## config.mk

```make
export PLATFORM = asap7
export DESIGN_NAME = dmem_arbiter
export DESIGN_NICKNAME = d
export VERILOG_FILES = /design/src/rtl/dmem_arbiter.sv
export SDC_FILE = /design/constraint.sdc
export NUM_CORES = 1
export LEC_CHECK = 0
export BUFFER_PORTS_ARGS = -buffer_cell BUFx2_ASAP7_75t_R
export CAP_MARGIN = 40
export CORE_MARGIN = 1.5
export CORE_UTILIZATION = 45
export CORNER = TC
export CTS_BUF_LIST = BUFx4_ASAP7_75t_R
export CTS_CLUSTER_DIAMETER = 5
export CTS_CLUSTER_SIZE = 25
export DETAILED_ROUTE_END_ITERATION = 12
export PLACE_DENSITY = 0.78
export SLEW_MARGIN = 5
export SYNTH_ARGS = -nofsm -noshare
export SYNTH_HDL_FRONTEND = slang
export SYNTH_SLANG_ARGS = --single-unit
```

## constraint.sdc

```tcl
# times in ps, capacitances in fF
create_clock -name CLK -period 340 [get_ports CLK]
set_input_delay 34 -clock CLK [delete_from_list [all_inputs] [get_ports CLK]]
set_output_delay 34 -clock CLK [all_outputs]
set_load 0.5 [all_outputs]
```

## src/rtl/dmem_arbiter.sv

```systemverilog
// rtl/dmem_arbiter.sv - core/host arbiter for the single-port data_mem
// Core has fixed priority; a saturating starvation counter forces a host slot.
module dmem_arbiter #(
  parameter int AW     = 8,
  parameter int DW     = 8,
  parameter int STARVE = 4
) (
  input  logic          CLK,
  input  logic          start,
  input  logic          core_req,
  input  logic          core_we,
  input  logic [AW-1:0] core_addr,
  input  logic [DW-1:0] core_wdata,
  output logic          core_stall,
  output logic          core_rvalid,
  output logic [DW-1:0] core_rdata,
  input  logic          host_req,
  input  logic          host_we,
  input  logic [AW-1:0] host_addr,
  input  logic [DW-1:0] host_wdata,
  output logic          host_gnt,
  output logic          host_rvalid,
  output logic [DW-1:0] host_rdata,
  output logic [AW-1:0] mem_addr,
  output logic          mem_we,
  output logic [DW-1:0] mem_wdata,
  input  logic [DW-1:0] mem_rdata
);

  localparam logic [3:0] STARVE_C = 4'(STARVE);

  logic [3:0]    wait_cnt_q, wait_cnt_d;
  logic          core_rvalid_q, host_rvalid_q;
  logic [DW-1:0] core_rdata_q, host_rdata_q;
  logic          force_host, core_gnt;

  assign force_host = host_req && (wait_cnt_q == STARVE_C);
  assign host_gnt   = !start && host_req && (!core_req || force_host);
  assign core_gnt   = !start && core_req && !host_gnt;
  assign core_stall = core_req && !core_gnt;

  always_comb begin
    mem_addr  = core_addr;
    mem_we    = 1'b0;
    mem_wdata = '0;
    if (host_gnt) begin
      mem_addr  = host_addr;
      mem_we    = host_we;
      mem_wdata = host_wdata;
    end else if (core_gnt) begin
      mem_addr  = core_addr;
      mem_we    = core_we;
      mem_wdata = core_wdata;
    end
  end

  always_comb begin
    wait_cnt_d = wait_cnt_q;
    if (host_gnt)
      wait_cnt_d = 4'd0;
    else if (host_req && (wait_cnt_q != STARVE_C))
      wait_cnt_d = wait_cnt_q + 4'd1;
  end

  always_ff @(posedge CLK) begin
    if (start) begin
      wait_cnt_q    <= 4'd0;
      core_rvalid_q <= 1'b0;
      host_rvalid_q <= 1'b0;
      core_rdata_q  <= '0;
      host_rdata_q  <= '0;
    end else begin
      wait_cnt_q    <= wait_cnt_d;
      core_rvalid_q <= core_gnt && !core_we;
      host_rvalid_q <= host_gnt && !host_we;
      if (core_gnt && !core_we)
        core_rdata_q <= mem_rdata;
      if (host_gnt && !host_we)
        host_rdata_q <= mem_rdata;
    end
  end

  // A reset landing in the return cycle kills the pending rvalid immediately.
  assign core_rvalid = core_rvalid_q && !start;
  assign host_rvalid = host_rvalid_q && !start;
  assign core_rdata  = core_rdata_q;
  assign host_rdata  = host_rdata_q;

endmodule

```

==> results.yml, run 1 <==
routing:
  routed-via-count: 1763
  vias_per_cell: 6.16
  avgRoutedWirePerCell_um: 1.78
  drtIter0Drc: 77
  drt_wl_total_um: 509
  route.detailed.drc: 0
  drt_pass1_iterations: 2
  ant_nets: 0
finish:
  layout_commonest_cell: "BUFx2"
  area_growth_syn_to_layout_pct: 39.2
  num-fill-cells: 245
  final_cell_mix: "BUFx2 (82), AO21x1 (34), AND3x1 (26)"
  antennaDiodeCount: 0
  nets: 287
  drive_gt1_share_pct: 51.2
place:
  dp_hpwl_um: 413
  gp_congestion: 0.523
  place_worst_setup_slack_ps: 63.2
  port-buffer-count: 82
sta:
  slew_headroom_pct: 73.6
  fmax_mhz: 3100
  worst_slack_ps: 17.5
  finalSetupTns_ps: 0
  hold_violations: 0
  maxSlewViolCount: 0
  fin_skew_ps: 2.22
  setup_violations: 0
  tightest_slew_ps: 84.4
  rsz0062_at_grt: "false"
  finalCriticalPeriod_ps: 322
  fin_crit_sh_pct: 94.8
status:
  status: "finished clean"
global_routing:
  grt_use_m4_pct: 2.87
  use_m2_pct: 12.9
  grt-ovfl-total: 0
  grt_pass1_vias: 1696
  m3_usage_pct: 13.1
  globalRouteTotalUtil_pct: 6.84
  busiest_layer: "M3"
  grt_pass1_wl_um: 782
  grt_start_max_net_pins: 19
power:
  p_sw_share_pct: 26.2
  p_comb_share_pct: 27.1
  peakVddDrop_mv: 2.04
  powerDensity_mw_per_mm2: 6520
  switching_power_uw: 43.8
  intPower_uw: 124
  p_leak_uw: 0.0236
  p_clk_share_pct: 24.2
  pwr-share-seq_pct: 48.8
clocking:
  cts_resized: 0
  cts_tree: "built"
  cts_root_buf: "BUFx4"
  cts_buffer_depth: 2
  clock_latency_ps: 53
  cts_buffers: 3
  h-tree-depth: 1
  clk_pin_slew_ps: 24
  clock-sinks: 22
yosys:
  postSynthAreaPerCell_um2: 0.115
  yosys_register_bits: 22
  ys_warn_count: 1
  synth_area_um2: 18.4
  synthDistinctLibCells: 21
  synthCells: 160
  synth_ff_type: "DFFHQNx1"
  ys_seq_area_share_pct: 34.8
  synthArstFlopShare_pct: 0
  synth_nets: 206
setup_path:
  crit_type: "flop to primary output"
  cp.required_ps: 306
  endpoint_kind: "primary output"
  arrival_ps: 288
  cp_top_family: "buffers and inverters"
  critPathMaxFanout: 16
  slowest_delay_ps: 65
  slowest_stage: "DFFHQNx1"
  crit_chain: "INVx1 > AO31x2 > BUFx3 > AND3x1 > AO21x1 > BUFx2"
  path_buf_inv: 3
  crit_path_start_kind: "flop"
floorplanning:
  fp.dieW_um: 9.40
  die_area_um2: 88.3
  die_height_um: 9.40
  core-area_um2: 39.6
  rows: 23
  num_io_pins: 83
  start_util_pct: 46.6
min_path:
  hp-class: "input port to flop"
job:
  max_cap_violations: 0
## worst min-delay path, cell delays in order
cell and delay [ps]:
BUFx2 14, INVx1 8, AND4x2 17
## synth_stat cells (2+ instances only)
library cell	count	share of area (%)
AO21x1	34	16
AND3x1	26	12
INVx1	25	5.9
DFFHQNx1	22	35
OA211x2	16	10
BUFx2	8	3.2
NOR2x1	5	2.4
AND2x2	4	1.9
AND4x2	3	1.9
BUFx6f	2	1.6
NAND2x2	2	1.6
OA21x2	2	1.1
OR3x1	2	0.95
XNOR2x2	2	1.7
## layer usage
layer | vias up | wire length, µm
M7 | - | 0
M6 | 0 | 0
M5 | 0 | 74
M4 | 77 | 41
M3 | 143 | 224
M2 | 833 | 168
M1 | 710 | -
## stage by stage
step	util (%)	hold WS, ps	power (µW)	area, µm²	cells
6_report	64.8	5.03	167	25.6	286
5_1_grt	64.8	4.77	172	25.6	286
4_1_cts	64.2	4.65	167	25.4	284
3_5_place_dp	63.3	63.9	130	25.0	280
3_3_place_gp	63.3	64.6	130	25.0	280
2_1_floorplan	-	45.1	110	18.4	160
## power groups by stage
stage	logic, µW	registers (µW)	clock network, µW
2_1_floorplan	25.5	84.8	0
3_3_place_gp	44.6	84.9	0
3_5_place_dp	44.7	85.0	0
4_1_cts	44.9	81.8	40.5
5_1_grt	47.9	81.8	42.0
6_report	45.3	81.6	40.4
## state kept, by name, summed over array words and instances, names as in the netlist
name / flops
core_rdata: 8
core_rvalid_q: 1
host_rdata: 8
host_rvalid_q: 1
wait_cnt_q: 4
## kinds of logic after synthesis
group	Yosys count	synth area share, %
compound gates	53	28.6
buf+inv	38	12.1
flops	22	34.8
xor+xnor	2	1.74
simple gates	45	22.7
## area by class of cell
| type | count | area [µm²] | area share [%] |
|---|---|---|---|
| tap | 46 | 1.34 | 5.23 |
| clock buffer | 3 | 0.306 | 1.19 |
| clock inverter | 1 | 0.0583 | 0.227 |
| sequential | 22 | 6.42 | 25.0 |
| timing repair buffer | 87 | 6.47 | 25.2 |
| inverter | 27 | 1.27 | 4.95 |
| multi-input combinational | 100 | 9.78 | 38.1 |
## repair_timing
item,4_1_cts,5_1_grt
setup endpoints to repair,0,14
setup buffers,0,2
hold buffers,0,0
## path summary, 6_finish.rpt
| kind | startpoint | end | slack (ps) | cells after the start |
|---|---|---|---|---|
| worst max-delay path | wait_cnt_q[2] | mem_addr[5] | 18 | 6 |
| worst min-delay path | core_we | core_rvalid_q | 5 | 3 |
| worst max register to register | wait_cnt_q[0] | core_rdata[7] | 78 | 5 |
| worst min register to register | wait_cnt_q[2] | wait_cnt_q[2] | 80 | 2 |
Note: power is estimated with default switching activity, not from simulation.
==> run 2, diff against run 1 <==
Settings changed: SETUP_SLACK_MARGIN set to 40.0.
==> run 2 against run 1 <==
First-iteration DRC count fell by 29%; clock-buffer cell count did not move; total power rose by 0.43%; core utilization rose by 1.0 points; critical path type unchanged; largest cell class unchanged; largest power group unchanged.
==> results.yml, run 2 (synthesis results as in run 1) <==
status:
  status: "finished clean"
routing:
  drt_wl_total_um: 513
  wl_m4_um: 44
  drtIter0Drc: 55
  route.detailed.drc: 0
  drt_pass1_iterations: 2
  wl_m3_um: 228
  route.layer.m2.wl_um: 167
  ant_nets: 0
  avgRoutedWirePerCell_um: 1.77
  routed-via-count: 1798
  vias_per_cell: 6.20
clocking:
  clk_pin_slew_ps: 24
  h-tree-depth: 1
  cts_tree: "built"
  cts_root_buf: "BUFx4"
  clock-sinks: 22
  cts_buffers: 3
  clock_latency_ps: 52
  cts_buffer_depth: 2
floorplanning:
  die_area_um2: 88.3
  start_util_pct: 46.6
  rows: 23
  die_height_um: 9.40
  core-area_um2: 39.6
  num_io_pins: 83
  fp.dieW_um: 9.40
sta:
  fin_skew_ps: 2.09
  rsz0062_at_grt: "true"
  fmax_mhz: 3380
  slew_headroom_pct: 73.7
  tightest_slew_ps: 84.3
  hold_violations: 0
  fin_crit_sh_pct: 87.1
  setup_violations: 0
  finalSetupTns_ps: 0
  finalCriticalPeriod_ps: 296
  maxSlewViolCount: 0
finish:
  antennaDiodeCount: 0
  fin_area_um2: 26.1
  final_cell_mix: "BUFx2 (82), AO21x1 (34), AND3x1 (26)"
  layout_commonest_cell: "BUFx2"
  drive_gt1_share_pct: 52.0
  post-route-util_pct: 65.8
  nets: 291
  area_growth_syn_to_layout_pct: 41.4
setup_path:
  endpoint: "mem_wdata[0]"
  critPathMaxFanout: 16
  endpoint_kind: "primary output"
  crit_path_start_kind: "flop"
  worstRegToRegCells: 5
  cp.required_ps: 306
  reg2reg_from: "wait_cnt_q[1]"
  cp.depth: 6
  path_buf_inv: 2
  slowest_stage: "DFFHQNx1"
  r2r_end: "core_rdata[7]"
  arrival_ps: 262
  r2r_setup_slack_ps: 81
  crit_chain: "AND2x2 > AO31x2 > BUFx6f > AND3x1 > AO21x1 > BUFx2"
  cp_top_family: "flip-flops"
  crit_type: "flop to primary output"
  slowest_delay_ps: 57
  crit_start: "wait_cnt_q[0]"
power:
  p_sw_share_pct: 26.0
  p_comb_share_pct: 27.6
  peakVddDrop_mv: 2.04
  total_power_uw: 168
  p_clk_share_pct: 23.9
  powerDensity_mw_per_mm2: 6450
  p_leak_uw: 0.0243
  pwr-share-seq_pct: 48.4
  intPower_uw: 124
  switching_power_uw: 43.8
global_routing:
  globalRouteTotalUtil_pct: 6.93
  grt_pass1_vias: 1744
  grt-ovfl-total: 0
  grt_pass1_wl_um: 792
  grt_start_max_net_pins: 19
place:
  gp_congestion: 0.523
  dpl-instance-area_um2: 25.0
  dp_hpwl_um: 413
  port-buffer-count: 82
job:
  max_cap_violations: 0
min_path:
  hp-class: "input port to flop"
run 2: cell count changes in the layout (fill, tap and decap cells not counted):
cell    previous run  this run
BUFx3              4         7
BUFx6f             1         2
run 2: how the worst min path moves through the flow:
| stage | from | to | slack [ps] | cells past startpoint |
|---|---|---|---|---|
| 2_1_floorplan | core_we | core_rvalid_q | 45 | 2 |
| 3_3_place_gp | core_we | core_rvalid_q | 65 | 3 |
| 3_5_place_dp | core_we | core_rvalid_q | 64 | 3 |
| 4_1_cts | core_we | core_rvalid_q | 5 | 3 |
| 5_1_grt | core_we | core_rvalid_q | 5 | 3 |
| 6_report | core_we | core_rvalid_q | 5 | 3 |
run 2: cell type report:
| type | count | area [µm²] |
|---|---|---|
| Tap cell | 46 | 1.34 |
| Sequential cell | 22 | 6.42 |
| Fill cell | 244 | 13.5 |
| Multi-Input combinational cell | 100 | 9.78 |
| Timing Repair Buffer | 91 | 6.88 |
| Inverter | 27 | 1.27 |
| Clock inverter | 1 | 0.0583 |
| Clock buffer | 3 | 0.306 |
run 2: what timing repair did:
action / 4_1_cts / 5_1_grt
setup buffers: 6 / 0
pin swaps: 2 / 0
setup endpoints to repair: 19 / 16
hold buffers: 0 / 0
resized for setup: 2 / 0
run 2: layer usage:
metal	global-route usage, %	part of all wire, %	vias to the layer above
M1	-	-	718
M2	12.9	33	851
M3	13.6	44	152
M7	0	0	-
M4	2.87	8.6	77
M5	4.70	14	0
M6	0	0	0
run 2: worst min-delay path: stages:
cell and delay, ps:
BUFx2 14, INVx1 8, AND4x2 17
run 2: stage by stage:
stage | instances | worst slack [ps] | hold slack [ps]
2_1_floorplan | 160 | 100 | 45.1
3_3_place_gp | 280 | 67.3 | 64.6
3_5_place_dp | 280 | 63.2 | 63.9
4_1_cts | 290 | 44.1 | 4.65
5_1_grt | 290 | 35.9 | 4.77
6_report | 290 | 43.7 | 5.11
run 2: power by group through the flow:
stage / sequential, µW / clock, µW / combinational [µW]
2_1_floorplan: 84.8 / 0 / 25.5
3_3_place_gp: 84.9 / 0 / 44.6
3_5_place_dp: 85.0 / 0 / 44.7
4_1_cts: 81.4 / 40.5 / 46.8
5_1_grt: 81.6 / 42.0 / 49.0
6_report: 81.4 / 40.2 / 46.4
==> run 3, diff against run 2 <==
Settings changed: CTS_BUF_LIST BUFx4_ASAP7_75t_R to BUFx4_ASAP7_75t_R BUFx8_ASAP7_75t_R BUFx16f_ASAP7_75t_R.
==> run 3 against run 2 <==
Flip-flop and latch count is the same; routed wire length is 0.19% lower; final cell count did not move; largest power group unchanged; sequential share of layout area down 0.11 points; core utilization is 0.29 points higher; critical endpoint unchanged.
==> results.yml, run 3 (synthesis results as in run 1) <==
status:
  status: "finished clean"
routing:
  route.detailed.drc: 0
  avgRoutedWirePerCell_um: 1.77
  vias_per_cell: 6.25
  drt_pass1_iterations: 2
  drt_wl_total_um: 512
  ant_nets: 0
  routed-via-count: 1812
  drtIter0Drc: 45
sta:
  maxSlewViolCount: 0
  tightest_slew_ps: 84.1
  hold_violations: 0
  setup_violations: 0
  finalSetupTns_ps: 0
  slew_headroom_pct: 73.7
  fmax_mhz: 3380
  fin_crit_sh_pct: 87.1
  fin_skew_ps: 1.79
  rsz0062_at_grt: "true"
  finalCriticalPeriod_ps: 296
place:
  gp_congestion: 0.523
  dp_hpwl_um: 413
  port-buffer-count: 82
clocking:
  cts_buffer_depth: 2
  h-tree-depth: 1
  clk_pin_slew_ps: 23
  clock-sinks: 22
  cts_root_buf: "BUFx4"
  clock_latency_ps: 52
  ctsHoldBuffers: 0
  cts_buffers: 3
  cts_tree: "built"
global_routing:
  use_m2_pct: 13.0
  grt_use_m4_pct: 3.01
  grt_start_max_net_pins: 19
  globalRouteTotalUtil_pct: 6.98
  grt-ovfl-total: 0
  m3_usage_pct: 13.5
  busiest_layer: "M3"
  grt_pass1_wl_um: 795
  grt_pass1_vias: 1745
finish:
  nets: 291
  layout_commonest_cell: "BUFx2"
  antennaDiodeCount: 0
  area_growth_syn_to_layout_pct: 42.0
  drive_gt1_share_pct: 52.0
  final_cell_mix: "BUFx2 (82), AO21x1 (34), AND3x1 (26)"
  post-route-util_pct: 66.1
power:
  pwr-share-seq_pct: 46.1
  p_clk_share_pct: 27.7
  p_leak_uw: 0.0245
  p_comb_share_pct: 26.3
  p_sw_share_pct: 24.6
  intPower_uw: 133
  powerDensity_mw_per_mm2: 6750
  peakVddDrop_mv: 1.92
  switching_power_uw: 43.4
setup_path:
  crit_path_start_kind: "flop"
  arrival_ps: 262
  endpoint_kind: "primary output"
  critPathMaxFanout: 16
  cp.required_ps: 306
  crit_type: "flop to primary output"
floorplanning:
  rows: 23
  num_io_pins: 83
  core-area_um2: 39.6
  die_area_um2: 88.3
  fp.dieW_um: 9.40
  die_height_um: 9.40
  start_util_pct: 46.6
job:
  max_cap_violations: 0
min_path:
  hp-class: "input port to flop"
## run 3: cell count changes in the layout (fill, tap and decap cells not counted)
| cell | change |
|---|---|
| INVx2 | -1 |
| BUFx8 | +1 |
## run 3: final cells by class
class | count | area [µm²]
fill | 242 | 13.4
multi-input combinational | 100 | 9.78
timing repair buffer | 91 | 6.88
sequential | 22 | 6.42
tap | 46 | 1.34
inverter | 27 | 1.27
clock buffer | 4 | 0.481
## run 3: power by group through the flow
stage	sequential [µW]	clock (µW)	combinational (µW)
4_1_cts	81.4	49.2	46.8
5_1_grt	81.6	51.1	49.0
3_3_place_gp	84.9	0	44.6
6_report	81.4	48.9	46.4
3_5_place_dp	85.0	0	44.7
2_1_floorplan	84.8	0	25.5
## run 3: path summary, 6_finish.rpt
path         slack, ps           from  cells after the start       endpoint
max                 44  wait_cnt_q[0]                      6   mem_wdata[0]
min                  5        core_we                      3  core_rvalid_q
max reg2reg         81  wait_cnt_q[1]                      5  core_rdata[3]
min reg2reg         86  wait_cnt_q[3]                      3  wait_cnt_q[3]
## run 3: worst max-delay path, stage by stage (launching register included)
cell      delay [ps]
DFFHQNx1          57
AND2x2            24
AO31x2            35
BUFx6f            30
AND3x1            27
AO21x1            16
BUFx2             17
## run 3: timing repair
item | 4_1_cts | 5_1_grt
setup buffers | 6 | 0
hold endpoints to repair | 0 | 0
pin swaps | 2 | 0
endpoints found under the setup margin | 19 | 17
resized for setup | 2 | 0
cloned | 0 | 0
## run 3: per-layer routing
| layer | wire length [µm] | share of wire, % |
|---|---|---|
| M2 | 167 | 33 |
| M3 | 225 | 44 |
| M4 | 44 | 8.6 |
| M5 | 74 | 14 |
| M6 | 0 | 0 |
| M7 | 0 | 0 |
## run 3: stage by stage
step	instance area [µm²]	std cells	total power (µW)	setup slack, ps	hold slack, ps
final	26.2	290	177	43.9	5.39
after global routing	26.2	290	182	35.3	4.13
after CTS	26.2	290	177	44.3	4.95
after detailed placement	25.0	280	130	63.2	63.9
after global placement	25.0	280	130	67.3	64.6
after floorplan	18.4	160	110	100	45.1
